File: config.mk
export PLATFORM = ihp-sg13g2
export DESIGN_NAME = uart_rx_flat
export DESIGN_NICKNAME = d
export VERILOG_FILES = /design/src/rtl/uart_rx_if.sv /design/src/rtl/uart_rx.sv /design/src/flat_wrapper.sv
export SDC_FILE = /design/constraint.sdc
export NUM_CORES = 1
export LEC_CHECK = 0
export BUFFER_PORTS_ARGS = -buffer_cell sg13g2_buf_4
export CORE_MARGIN = 20
export CORE_UTILIZATION = 56
export CTS_BUF_LIST = sg13g2_buf_4 sg13g2_buf_8 sg13g2_buf_16
export DETAILED_ROUTE_END_ITERATION = 8
export MAX_ROUTING_LAYER = Metal4
export PLACE_DENSITY = 0.81
export SYNTH_ARGS = -nofsm -noshare
export SYNTH_HDL_FRONTEND = slang
export SYNTH_SLANG_ARGS = --single-unit
File: constraint.sdc
create_clock -name clk -period 1.16 [get_ports clk]
set_input_delay 0.116 -clock clk [delete_from_list [all_inputs] [get_ports clk]]
set_output_delay 0.116 -clock clk [all_outputs]
set_load 0.02 [all_outputs]
File: src/rtl/uart_rx_if.sv
// UART receive-side signal bundle: oversample tick and serial pin in, word/done/error out.
// Latency: none, wiring only.
// Backpressure: none; the consumer must take rx_data in the rx_done_tick cycle.
interface uart_rx_if #(
   parameter int DATA_BIT = 8
);
   logic                s_tick;
   logic                rx;
   logic [DATA_BIT-1:0] rx_data;
   logic                rx_done_tick;
   logic                frame_err;

   // Driver side: supplies tick and serial line, observes received words.
   modport master (
      output s_tick, rx,
      input  rx_data, rx_done_tick, frame_err
   );

   // Receiver side.
   modport slave (
      input  s_tick, rx,
      output rx_data, rx_done_tick, frame_err
   );
endinterface

File: src/rtl/uart_rx.sv
// UART receiver: 2-flop sync, start-edge detect, mid-bit sampling at OVERSAMPLE x baud.
// Latency: done/frame_err pulse one cycle after the mid-stop-bit s_tick of the last stop bit.
// Backpressure: none; rx_data holds until the next frame completes.
module uart_rx #(
   parameter int DATA_BIT   = 8,
   parameter int STOP_BIT   = 1,
   parameter int OVERSAMPLE = 16
) (
   input logic     clk,
   input logic     reset_n,
   uart_rx_if.slave bus
);
   localparam int SW = $clog2(OVERSAMPLE);
   localparam int NW = $clog2(DATA_BIT);
   localparam logic [SW-1:0] S_HALF  = SW'(OVERSAMPLE / 2 - 1);
   localparam logic [SW-1:0] S_LAST  = SW'(OVERSAMPLE - 1);
   localparam logic [NW-1:0] N_DLAST = NW'(DATA_BIT - 1);
   localparam logic [NW-1:0] N_SLAST = NW'(STOP_BIT - 1);

   typedef enum logic [1:0] {IDLE, START, DATA, STOP} state_t;

   state_t              state_q, state_d;
   logic [SW-1:0]       s_cnt_q, s_cnt_d;
   logic [NW-1:0]       n_cnt_q, n_cnt_d;
   logic [DATA_BIT-1:0] sh_q, sh_d;
   logic                err_q, err_d;
   logic [DATA_BIT-1:0] data_q, data_d;
   logic                done_q, done_d;
   logic                ferr_q, ferr_d;
   logic                rx_s1, rx_s2, rx_prev;
   logic                start_det;

   // Synchronize the asynchronous pin and keep one delayed copy for edge detection.
   always_ff @(posedge clk) begin
      if (!reset_n) begin
         rx_s1   <= 1'b1;
         rx_s2   <= 1'b1;
         rx_prev <= 1'b1;
      end else begin
         rx_s1   <= bus.rx;
         rx_s2   <= rx_s1;
         rx_prev <= rx_s2;
      end
   end

   // Falling edge only, so a held-low break line cannot re-arm the receiver.
   assign start_det = rx_prev & ~rx_s2;

   // State, counters, shift register and registered outputs.
   always_ff @(posedge clk) begin
      if (!reset_n) begin
         state_q <= IDLE;
         s_cnt_q <= '0;
         n_cnt_q <= '0;
         sh_q    <= '0;
         err_q   <= 1'b0;
         data_q  <= '0;
         done_q  <= 1'b0;
         ferr_q  <= 1'b0;
      end else begin
         state_q <= state_d;
         s_cnt_q <= s_cnt_d;
         n_cnt_q <= n_cnt_d;
         sh_q    <= sh_d;
         err_q   <= err_d;
         data_q  <= data_d;
         done_q  <= done_d;
         ferr_q  <= ferr_d;
      end
   end

   // Next-state logic: counters move only on s_tick; n_cnt counts data bits, then stop bits.
   always_comb begin
      state_d = state_q;
      s_cnt_d = s_cnt_q;
      n_cnt_d = n_cnt_q;
      sh_d    = sh_q;
      err_d   = err_q;
      data_d  = data_q;
      done_d  = 1'b0;
      ferr_d  = 1'b0;
      case (state_q)
         IDLE: begin
            if (start_det) begin
               state_d = START;
               s_cnt_d = '0;
               n_cnt_d = '0;
               err_d   = 1'b0;
            end
         end
         START: begin
            if (bus.s_tick) begin
               if (s_cnt_q == S_HALF) begin
                  // Still low at mid start bit: genuine start; otherwise a glitch.
                  s_cnt_d = '0;
                  state_d = rx_s2 ? IDLE : DATA;
               end else begin
                  s_cnt_d = s_cnt_q + SW'(1);
               end
            end
         end
         DATA: begin
            if (bus.s_tick) begin
               if (s_cnt_q == S_LAST) begin
                  s_cnt_d = '0;
                  sh_d    = {rx_s2, sh_q[DATA_BIT-1:1]};
                  if (n_cnt_q == N_DLAST) begin
                     n_cnt_d = '0;
                     state_d = STOP;
                  end else begin
                     n_cnt_d = n_cnt_q + NW'(1);
                  end
               end else begin
                  s_cnt_d = s_cnt_q + SW'(1);
               end
            end
         end
         STOP: begin
            if (bus.s_tick) begin
               if (s_cnt_q == S_LAST) begin
                  s_cnt_d = '0;
                  err_d   = err_q | ~rx_s2;
                  if (n_cnt_q == N_SLAST) begin
                     // Leave at mid stop bit so a back-to-back start edge is caught.
                     state_d = IDLE;
                     n_cnt_d = '0;
                     data_d  = sh_q;
                     done_d  = 1'b1;
                     ferr_d  = err_d;
                  end else begin
                     n_cnt_d = n_cnt_q + NW'(1);
                  end
               end else begin
                  s_cnt_d = s_cnt_q + SW'(1);
               end
            end
         end
         default: state_d = IDLE;
      endcase
   end

   assign bus.rx_data      = data_q;
   assign bus.rx_done_tick = done_q;
   assign bus.frame_err    = ferr_q;
endmodule

File: src/flat_wrapper.sv
// flat-port wrapper written by rule: the top's interface ports become plain ports
module uart_rx_flat 
#(
   parameter int DATA_BIT   = 8,
   parameter int STOP_BIT   = 1,
   parameter int OVERSAMPLE = 16
)
  (clk, reset_n, bus_s_tick, bus_rx, bus_rx_data, bus_rx_done_tick, bus_frame_err);
  uart_rx_if #(.DATA_BIT(DATA_BIT)) bus_i ();
  input logic clk;
  input logic reset_n;
  input wire logic [$bits(bus_i.s_tick)-1:0] bus_s_tick;
  input wire logic [$bits(bus_i.rx)-1:0] bus_rx;
  output wire logic [$bits(bus_i.rx_data)-1:0] bus_rx_data;
  output wire logic [$bits(bus_i.rx_done_tick)-1:0] bus_rx_done_tick;
  output wire logic [$bits(bus_i.frame_err)-1:0] bus_frame_err;
  assign bus_i.s_tick = bus_s_tick;
  assign bus_i.rx = bus_rx;
  assign bus_rx_data = bus_i.rx_data;
  assign bus_rx_done_tick = bus_i.rx_done_tick;
  assign bus_frame_err = bus_i.frame_err;
  uart_rx #(.DATA_BIT(DATA_BIT), .STOP_BIT(STOP_BIT), .OVERSAMPLE(OVERSAMPLE)) u_core (.clk(clk), .reset_n(reset_n), .bus(bus_i));
endmodule
==> results.sh, run 1 <==
export IMPL_final_layout_size_suffix_gt1_share_pct=13.82
export IMPL_timing_critical_path_fanout_max=7
export IMPL_tightestPinTransition_ps=285.4
export IMPL_crit_path_end_kind="flip-flop"
export IMPL_post_place_cells=206
export IMPL_antenna_cells_inserted=0
export IMPL_min_period_ps=1074
export IMPL_route_metal3_wl_um=1715
export IMPL_wl_metal2_um=2407
export IMPL_cts_sink_count=31
export IMPL_grt_overflow=0
export IMPL_route_vias_total=1228
export IMPL_drt_antenna_violating_nets=0
export IMPL_netlist_top_cells_area="sg13g2_dfrbpq_1, sg13g2_a21oi_1, sg13g2_o21ai_1, sg13g2_nand2_1, sg13g2_nor2_1"
export IMPL_synth_yosys_seq_area_share_pct=56.98
export IMPL_nets=222
export IMPL_fin_tns_setup_ps=0
export IMPL_floorplan_initialDensity_pct=60.43
export IMPL_top_cell_type_by_total_area_after_synthesis="sg13g2_dfrbpq_1"
export IMPL_cp_num_cells=5
export IMPL_placeableCoreArea_sq_mm=0.004411
export IMPL_critPathSlowestCell="sg13g2_dfrbpq_1"
export IMPL_critical_path_cell_chain="nand2b_2, or3_1, buf_1, o21ai_1, a21oi_1"
export IMPL_clock_tree_buffer_depth=2
export IMPL_skew_ps=4.870
export IMPL_power_density_mw_per_mm2=623.7
export IMPL_cts_tree="done"
export IMPL_pre_cts_slack_ps=42.69
export IMPL_post_route_clock_period_utilization_pct=92.61
export IMPL_grt_first_pass_wirelength_um=6926
export IMPL_finalHoldViolCount=0
export IMPL_final_cell_mix="sg13g2_tiehi, sg13g2_dfrbpq_1, sg13g2_buf_4, sg13g2_o21ai_1, sg13g2_a21oi_1"
export IMPL_instance_count_of_the_mapped_netlist=157
export IMPL_min_delay_path_class="in2reg"
export IMPL_die_w_um=109.0
export IMPL_cp_slowest_stage_delay_ps=250
export IMPL_cts_hold_buffers_added=0
export IMPL_fin_cells=217
export IMPL_rsz_0062_raised_after_global_routing="no"
export IMPL_synth_area_sq_mm=0.002665
export IMPL_synth_warnings=1
export IMPL_die_area_sq_mm=0.01188
export IMPL_placement_rows=17
export IMPL_power_leakage_nw=86.37
export IMPL_clk_pin_slew_worst_paths_ps=40
export IMPL_tapCellCount=0
export IMPL_tritoncts_num_buffers=9
export IMPL_grt_util_all_layers_pct=7.295
export IMPL_final_common_cell="sg13g2_tiehi"
export IMPL_yosys_cell_types_count=26
export IMPL_clk_insertion_delay_late_ps=220
export IMPL_finalWirelength_um=4331
export IMPL_timing_final_setup_violations=0
export IMPL_cp_buffers_inverters=1
export IMPL_timing_max_cap_violations=0
export IMPL_power_ir_vdd_worst_v=0.003876
export IMPL_min_delay_path_depth=2
export IMPL_timing_reg2reg_worst_path_depth=5
export IMPL_clk_root_buffer_cell="sg13g2_buf_4"
export IMPL_fanout_violations=0
export IMPL_critical_path_top_delay_family="simple AND/OR/NAND/NOR gates"
export IMPL_start_kind="flip-flop"
export IMPL_vias_per_cell=5.659
export IMPL_dr_first_iter_drc_count=138
export IMPL_required_arrival_time_at_the_worst_endpoint_ps=1260
export IMPL_yosys_register_bits=31
export IMPL_port_buffers=13
export IMPL_maximum_number_of_pins_on_one_net_before_global_route_repair=9
export IMPL_drt_first_pass_iters=4
export IMPL_postSynthAreaPerCell_sq_um=16.98
export IMPL_i_o_pins=14
export IMPL_critPathArrivalTime_ps=1170
export IMPL_drcViolationCount=0
export IMPL_first_global_vias=1164
export IMPL_cts_max_level=3
export IMPL_area_delta_synth_final_pct=22.12
export IMPL_max_freq_mhz=930.8
export IMPL_run_status="finished, final reports clean"
export IMPL_slew_headroom_pct=88.62
export IMPL_gpl_final_weighted_congestion=0.6097
export IMPL_finalWorstSetupSlack_ps=85.69
export IMPL_antenna_found_initial=0
export IMPL_route_detailed_wl_per_inst_um=19.96
export IMPL_finalMaxSlewViolations=0
export IMPL_hpwl_dp_um=3328
export IMPL_metal4_wire_len_um=207
export IMPL_top_area_cell_type_share_of_the_netlist_area_pct=56.98
export IMPL_worstSetupPathType="reg2reg"
export IMPL_die_y_um=109.0
## final cells by class
type	count	area, sq um
fill	208	1156
clock buffer	9	130.6
inverter	5	27.22
clock inverter	1	5.443
sequential	31	1520
timing repair buffer	28	306.6
tie	31	225.0
multi-input combinational	112	1040
## through the flow
| stage | hold WS [ps] | util (%) | power, mW | instance area [sq um] |
|---|---|---|---|---|
| 2_1_floorplan | 189.3 | - | 1.499 | 2883 |
| 3_3_place_gp | 261.3 | 70.26 | 1.515 | 3099 |
| 3_5_place_dp | 276.8 | 70.26 | 1.517 | 3099 |
| 4_1_cts | 56.09 | 73.34 | 2.040 | 3235 |
| 5_1_grt | 50.92 | 73.80 | 2.090 | 3255 |
| 6_report | 60.65 | 73.80 | 2.030 | 3255 |
## registers in the layout, summed over array words and instances, names as in the netlist
signal                   flops
u_core.rx_s2                 1
u_core.sh_q                  8
u_core.rx_s1                 1
u_core.state_q               2
u_core.rx_prev               1
u_core.bus.frame_err         1
u_core.bus.rx_data           8
u_core.s_cnt_q               4
u_core.bus.rx_done_tick      1
u_core.n_cnt_q               3
u_core.err_q                 1
## path summary, 6_finish.rpt
check,start,endpoint,slack (ps)
worst min register to register,u_core.rx_s1$_SDFF_PN1_,u_core.rx_s2$_SDFF_PN1_,280
worst min-delay path,bus_rx,u_core.rx_s1$_SDFF_PN1_,60
worst max-delay path,u_core.state_q[0]$_SDFFE_PN0P_,u_core.bus.rx_data[5]$_SDFFE_PN0P_,90
worst max register to register,u_core.state_q[0]$_SDFFE_PN0P_,u_core.bus.rx_data[5]$_SDFFE_PN0P_,90
## timing repair
item	in CTS	in global routing
setup buffers	0	1
endpoints found under the setup margin	0	17
gates resized for setup	0	4
## routing by layer
metal,track usage (%),up-vias,share of wire [%]
Metal5,-,-,0
Metal2,14.44,528,56
Metal3,7.406,47,40
Metal1,-,653,-
Metal4,0,0,4.8
## cells in the mapped netlist
master and instances:
sg13g2_nor2_2 2, sg13g2_nor4_1 1, sg13g2_a21oi_1 22, sg13g2_nand4_1 1, sg13g2_nand2b_1 4, sg13g2_inv_1 5
sg13g2_xnor2_1 2, sg13g2_nor2_1 14, sg13g2_nand3_1 4, sg13g2_o21ai_1 22, sg13g2_buf_2 2, sg13g2_or3_1 1
sg13g2_nand2b_2 1, sg13g2_buf_4 2, sg13g2_dfrbpq_1 31, sg13g2_nand2_1 18, sg13g2_buf_1 4, sg13g2_and3_1 2
sg13g2_and2_1 4, sg13g2_nor3_2 1, sg13g2_tiehi 1, sg13g2_mux2_1 2, sg13g2_or2_1 1, sg13g2_and4_1 2
sg13g2_nor3_1 6, sg13g2_nand3b_1 2
## cells by family after synthesis
group | count (synthesis) | synth area share (%)
muxes | 2 | 1.361
and+or+nand+nor | 64 | 21.44
buffers and inverters | 13 | 3.880
xor gates and xnor gates | 2 | 1.089
other | 1 | 0.2723
AOI/OAI and AO/OA | 44 | 14.98
DFF | 31 | 56.98
## report_power, final
| part | internal, mW | switching (mW) |
|---|---|---|
| Sequential | 1.44 | 0.00416 |
| Clock | 0.285 | 0.241 |
| Combinational | 0.0168 | 0.0410 |
| Total | 1.74 | 0.286 |
Power figures use the tool's default switching activity.
==> inputs of run 2 (changes only) <==
CORE_UTILIZATION = 52   (was 56)
PLACE_DENSITY = 0.8   (was 0.81)
clock period = 0.95 ns   (was 1.16 ns; I/O delays follow)
==> results.sh, run 2 (synthesis results as in run 1) <==
export IMPL_power_switching_share_pct=15.12
export IMPL_internal_dissipation_mw=2.152
export IMPL_grt_first_pass_wirelength_um=7711
export IMPL_die_area_sq_mm=0.01245
export IMPL_fanout_violations=0
export IMPL_antenna_cells_inserted=0
export IMPL_cts_max_level=3
export IMPL_critPathSlowestCell="sg13g2_dfrbpq_2"
export IMPL_port_buffers=13
export IMPL_violations="negative setup slack"
export IMPL_cts_tree="done"
export IMPL_final_util_pct=76.16
export IMPL_fin_cells=247
export IMPL_share_comb_of_total_power_pct=3.5
export IMPL_part_of_the_power_in_registers_pct=69.6
export IMPL_rsz_0062_raised_after_global_routing="yes"
export IMPL_cp_slowest_stage_delay_ps=190
export IMPL_area_delta_synth_final_pct=38.12
export IMPL_run_status="finished with violations"
export IMPL_clk_root_buffer_cell="sg13g2_buf_4"
export IMPL_cp_buffers_inverters=2
export IMPL_power_leakage_nw=96.06
export IMPL_critical_path_cell_chain="and4_1, nand3_1, buf_4, buf_2, nor3_2, a21oi_1, nor2_1"
export IMPL_gr_metal4_demand_resource_pct=0.3127
export IMPL_crit_path_end_kind="flip-flop"
export IMPL_clock_tree_buffer_depth=2
export IMPL_critical_path_top_delay_family="simple AND/OR/NAND/NOR gates"
export IMPL_skew_ps=6.027
export IMPL_antenna_found_initial=0
export IMPL_die_w_um=111.6
export IMPL_finalWorstSetupSlack_ps=-57.60
export IMPL_die_y_um=111.6
export IMPL_clkPwrFrac_pct=26.9
export IMPL_i_o_pins=14
export IMPL_floorplan_initialDensity_pct=55.14
export IMPL_drcViolationCount=0
export IMPL_gpl_final_weighted_congestion=0.5844
export IMPL_start_kind="flip-flop"
export IMPL_timing_final_setup_violations=22
export IMPL_route_metal3_wl_um=1904
export IMPL_power_ir_vdd_worst_v=0.009688
export IMPL_min_period_ps=1008
export IMPL_finalWirelength_um=4992
export IMPL_grt_util_all_layers_pct=8.008
export IMPL_route_detailed_wl_per_inst_um=20.21
export IMPL_nets=248
export IMPL_first_global_vias=1308
export IMPL_max_freq_mhz=992.5
export IMPL_maximum_number_of_pins_on_one_net_before_global_route_repair=9
export IMPL_timing_critical_path_fanout_max=7
export IMPL_min_delay_path_class="in2reg"
export IMPL_cts_sink_count=31
export IMPL_required_arrival_time_at_the_worst_endpoint_ps=1040
export IMPL_finalHoldViolCount=0
export IMPL_grt_util_metal3_pct=8.348
export IMPL_metal4_wire_len_um=309
export IMPL_clk_insertion_delay_late_ps=220
export IMPL_tapCellCount=0
export IMPL_dr_first_iter_drc_count=82
export IMPL_hp_start="bus_rx"
export IMPL_critPathArrivalTime_ps=1100
export IMPL_worst_r2r_startpoint="u_core.s_cnt_q[3]$_SDFFE_PN0P_"
export IMPL_clk_pin_slew_worst_paths_ps=40
export IMPL_fin_tns_setup_ps=-649.0
export IMPL_power_net_switching_uw=383.2
export IMPL_drt_antenna_violating_nets=0
export IMPL_worstSetupPathType="reg2reg"
export IMPL_slew_headroom_pct=92.28
export IMPL_final_layout_size_suffix_gt1_share_pct=29.55
export IMPL_timing_max_cap_violations=0
export IMPL_final_common_cell="sg13g2_tiehi"
export IMPL_placement_rows=18
export IMPL_pre_cts_slack_ps=-68.03
export IMPL_num_fill_cells=202
export IMPL_power_density_mw_per_mm2=688.6
export IMPL_hpwl_dp_um=3357
export IMPL_finalMaxSlewViolations=0
export IMPL_wl_metal2_um=2778
export IMPL_placeableCoreArea_sq_mm=0.004834
export IMPL_worst_setup_path_startpoint="u_core.s_cnt_q[3]$_SDFFE_PN0P_"
export IMPL_tightestPinTransition_ps=193.5
export IMPL_drt_first_pass_iters=4
export IMPL_tritoncts_num_buffers=9
export IMPL_top_usage_layer="Metal2"
export IMPL_grt_overflow=0
export IMPL_post_route_clock_period_utilization_pct=106.1
export IMPL_route_vias_total=1378
export IMPL_post_place_cells=220
export IMPL_final_cell_mix="sg13g2_tiehi, sg13g2_buf_1, sg13g2_buf_4, sg13g2_dfrbpq_1, sg13g2_o21ai_1"
export IMPL_vias_per_cell=5.579
export IMPL_grt_use_metal2_pct=15.25
==> run 2: cell count changes in the layout (fill, tap and decap cells not counted), moves of 4 or more <==
cell / previous run / this run
sg13g2_buf_1: 13 / 29
sg13g2_nand2_1: 17 / 3
sg13g2_nand2_2: 1 / 15
sg13g2_a21oi_1: 22 / 16
sg13g2_a21oi_2: 0 / 6
sg13g2_dfrbpq_1: 30 / 25
sg13g2_dfrbpq_2: 1 / 6
sg13g2_buf_2: 1 / 5
sg13g2_inv_1: 6 / 10
==> run 2: worst paths after layout <==
kind | slack (ps) | depth (start not counted) | end
min reg2reg | 270 | 1 | u_core.rx_s2$_SDFF_PN1_
max | -60 | 7 | u_core.n_cnt_q[0]$_SDFFE_PN0P_
min | 30 | 2 | u_core.rx_s1$_SDFF_PN1_
max reg2reg | -60 | 7 | u_core.n_cnt_q[0]$_SDFFE_PN0P_
==> run 2: worst register-to-register path, stage delays in order, from the launching register on <==
cell and delay [ps]:
sg13g2_dfrbpq_2 190, sg13g2_and4_1 170, sg13g2_nand3_1 100, sg13g2_buf_4 110, sg13g2_buf_2 90, sg13g2_nor3_2 100
sg13g2_a21oi_1 60, sg13g2_nor2_1 70
==> run 2: routing by layer <==
metal	vias up	share of wire [%]
Metal1	714	-
Metal2	609	56
Metal3	55	38
Metal4	0	6.2
Metal5	-	0
==> run 2: what timing repair did <==
| item | CTS | global route |
|---|---|---|
| setup buffers | 6 | 7 |
| pin swaps | 8 | 17 |
| gates cloned | 0 | 0 |
| gates resized for setup | 14 | 26 |
| hold endpoints to repair | 0 | 0 |
| endpoints found under the setup margin | 22 | 28 |
| hold buffers | 0 | 0 |
==> run 2: power groups by stage <==
stage	logic, mW	clock network (mW)	registers (mW)
after floorplan	0.0493	0	1.78
after global placement	0.0733	0	1.78
after detailed placement	0.0754	0	1.78
after CTS	0.0778	0.699	1.76
after global routing	0.0995	0.752	1.76
final	0.0888	0.682	1.76
==> run 2: final cells by class <==
| cell class | instances | area, sq um | share of cell area [%] |
|---|---|---|---|
| clock buffer | 9 | 130.6 | 3.549 |
| clock inverter | 5 | 27.22 | 0.7393 |
| inverter | 5 | 27.22 | 0.7393 |
| multi-input combinational | 112 | 1168 | 31.74 |
| sequential | 31 | 1530 | 41.55 |
| tie | 31 | 225.0 | 6.111 |
| timing repair buffer | 54 | 573.4 | 15.57 |
==> run 2: through the flow <==
step / hold slack, ps / area [sq um] / power, mW
after floorplan: 168.3 / 2889 / 1.831
after global placement: 254.2 / 3224 / 1.856
after detailed placement: 258.0 / 3224 / 1.859
after CTS: 20.69 / 3498 / 2.541
after global routing: 25.34 / 3681 / 2.615
final: 33.21 / 3681 / 2.535
==> inputs of run 3 (changes only) <==
BUFFER_PORTS_ARGS = -buffer_cell sg13g2_buf_2   (was -buffer_cell sg13g2_buf_4)
SETUP_SLACK_MARGIN = 0.1   (was not set)
==> results.sh, run 3 (synthesis results as in run 1) <==
export IMPL_post_place_cells=222
export IMPL_min_delay_path_class="in2reg"
export IMPL_finalWorstSetupSlack_ps=-60.71
export IMPL_die_y_um=111.6
export IMPL_i_o_pins=14
export IMPL_worst_setup_path_startpoint="u_core.s_cnt_q[2]$_SDFFE_PN0P_"
export IMPL_worstSetupPathType="reg2reg"
export IMPL_power_switching_share_pct=15.95
export IMPL_die_w_um=111.6
export IMPL_timing_max_cap_violations=0
export IMPL_route_vias_total=1460
export IMPL_drcViolationCount=0
export IMPL_grt_util_all_layers_pct=8.803
export IMPL_critPathSlowestCell="sg13g2_dfrbpq_2"
export IMPL_die_area_sq_mm=0.01245
export IMPL_fin_tns_setup_ps=-830.8
export IMPL_vias_per_cell=5.817
export IMPL_hp_start="reset_n"
export IMPL_pre_cts_slack_ps=-45.39
export IMPL_cp_slowest_stage_delay_ps=190
export IMPL_critical_path_cell_chain="and4_1, nand3_1, buf_4, nor2_2, buf_8, nand2_2, a21oi_2"
export IMPL_tightestPinTransition_ps=190.1
export IMPL_port_buffers=13
export IMPL_area_delta_synth_final_pct=38.67
export IMPL_whs_ps=37.04
export IMPL_timing_reg2reg_worst_path_depth=7
export IMPL_crit_path_end_kind="flip-flop"
export IMPL_regToRegSetupSlack_ps=-60
export IMPL_crit_end="u_core.bus.rx_data[4]$_SDFFE_PN0P_"
export IMPL_drt_first_pass_iters=4
export IMPL_finalHoldViolCount=0
export IMPL_first_global_vias=1400
export IMPL_worst_r2r_startpoint="u_core.s_cnt_q[2]$_SDFFE_PN0P_"
export IMPL_clk_insertion_delay_late_ps=220
export IMPL_num_fill_cells=199
export IMPL_clk_pin_slew_worst_paths_ps=40
export IMPL_floorplan_initialDensity_pct=55.14
export IMPL_grt_first_pass_wirelength_um=8589
export IMPL_cts_tree="done"
export IMPL_power_density_mw_per_mm2=695.6
export IMPL_cts_sink_count=31
export IMPL_grt_overflow=0
export IMPL_finalWirelength_um=5582
export IMPL_slew_headroom_pct=92.42
export IMPL_fanout_violations=0
export IMPL_max_freq_mhz=989.4
export IMPL_power_leakage_nw=96.90
export IMPL_timing_final_setup_violations=22
export IMPL_critPathArrivalTime_ps=1100
export IMPL_required_arrival_time_at_the_worst_endpoint_ps=1040
export IMPL_final_common_cell="sg13g2_tiehi"
export IMPL_antenna_cells_inserted=0
export IMPL_share_comb_of_total_power_pct=3.9
export IMPL_cts_max_level=3
export IMPL_placement_rows=18
export IMPL_gpl_final_weighted_congestion=0.5941
export IMPL_maximum_number_of_pins_on_one_net_before_global_route_repair=9
export IMPL_clk_root_buffer_cell="sg13g2_buf_4"
export IMPL_start_kind="flip-flop"
export IMPL_min_period_ps=1011
export IMPL_fin_cells=251
export IMPL_power_net_switching_uw=410.0
export IMPL_finalMaxSlewViolations=0
export IMPL_post_route_clock_period_utilization_pct=106.4
export IMPL_clkPwrFrac_pct=27.5
export IMPL_hpwl_dp_um=3515
export IMPL_drt_antenna_violating_nets=0
export IMPL_route_detailed_wl_per_inst_um=22.24
export IMPL_final_cell_mix="sg13g2_tiehi, sg13g2_dfrbpq_1, sg13g2_buf_1, sg13g2_o21ai_1, sg13g2_buf_2"
export IMPL_power_ir_vdd_worst_v=0.01705
export IMPL_tritoncts_num_buffers=9
export IMPL_nets=250
export IMPL_violations="negative setup slack"
export IMPL_run_status="finished with violations"
export IMPL_finalPower_mw=2.571
export IMPL_timing_rr_end="u_core.bus.rx_data[4]$_SDFFE_PN0P_"
export IMPL_rsz_0062_raised_after_global_routing="yes"
export IMPL_dr_first_iter_drc_count=84
export IMPL_timing_critical_path_fanout_max=8
export IMPL_clock_tree_buffer_depth=2
export IMPL_part_of_the_power_in_registers_pct=68.6
export IMPL_placeableCoreArea_sq_mm=0.004834
export IMPL_final_layout_size_suffix_gt1_share_pct=33.07
export IMPL_tapCellCount=0
export IMPL_skew_ps=5.485
export IMPL_antenna_found_initial=0
export IMPL_internal_dissipation_mw=2.161
## run 3: cell count changes in the layout (fill, tap and decap cells not counted), sizes merged
cell / change
buf: +2
inv: +2
## run 3: timing repair
item	CTS	global route
setup buffers	9	4
endpoints found under the hold margin	0	0
endpoints found under the setup margin	26	28
pin swaps	23	17
hold buffers	0	0
gates resized for setup	35	16
## run 3: worst min-delay path by stage
stage                           endpoint  slack, ps  cells past startpoint
3_5_place_dp     u_core.rx_s2$_SDFF_PN1_        260                      2
6_report         u_core.rx_s2$_SDFF_PN1_         40                      2
4_1_cts          u_core.rx_s2$_SDFF_PN1_         30                      2
2_1_floorplan  u_core.rx_prev$_SDFF_PN1_        170                      1
3_3_place_gp     u_core.rx_s1$_SDFF_PN1_        260                      2
5_1_grt          u_core.rx_s2$_SDFF_PN1_         20                      2
## run 3: area by class of cell
class | count | area (sq um) | area share, %
inverter | 5 | 27.22 | 0.7364
tie | 31 | 225.0 | 6.087
timing repair buffer | 56 | 549.8 | 14.87
clock inverter | 7 | 38.10 | 1.031
clock buffer | 9 | 130.6 | 3.535
multi-input combinational | 112 | 1199 | 32.45
sequential | 31 | 1526 | 41.29
## run 3: power by group through the flow
| stage | sequential, mW | combinational, mW | clock, mW |
|---|---|---|---|
| floorplan | 1.78 | 0.0492 | 0 |
| global placement | 1.78 | 0.0730 | 0 |
| detailed placement | 1.78 | 0.0751 | 0 |
| CTS | 1.76 | 0.0839 | 0.721 |
| global route | 1.76 | 0.110 | 0.787 |
| finish | 1.76 | 0.100 | 0.707 |
## run 3: per-stage QoR
stage,instance area (sq um),utilization (%)
floorplan,2889,-
global placement,3170,65.58
detailed placement,3170,65.58
CTS,3589,74.25
global route,3696,76.46
finish,3696,76.46
## run 3: layer usage
metal / share of wire [%] / vias to the layer above / track usage [%] / wire (um)
Metal5: 0 / - / - / 0
Metal4: 7.1 / 0 / 0.03909 / 395
Metal3: 38 / 87 / 8.813 / 2105
Metal2: 55 / 657 / 17.55 / 3081
Metal1: - / 716 / - / -
## run 3: critical path: cells and delay by family, from the launching register on
family	cells	cell delay [ps]
flip-flops	1	190
buffers and inverters	2	220
AND/OR/NAND/NOR	4	400
AO/OA/AOI/OAI	1	70
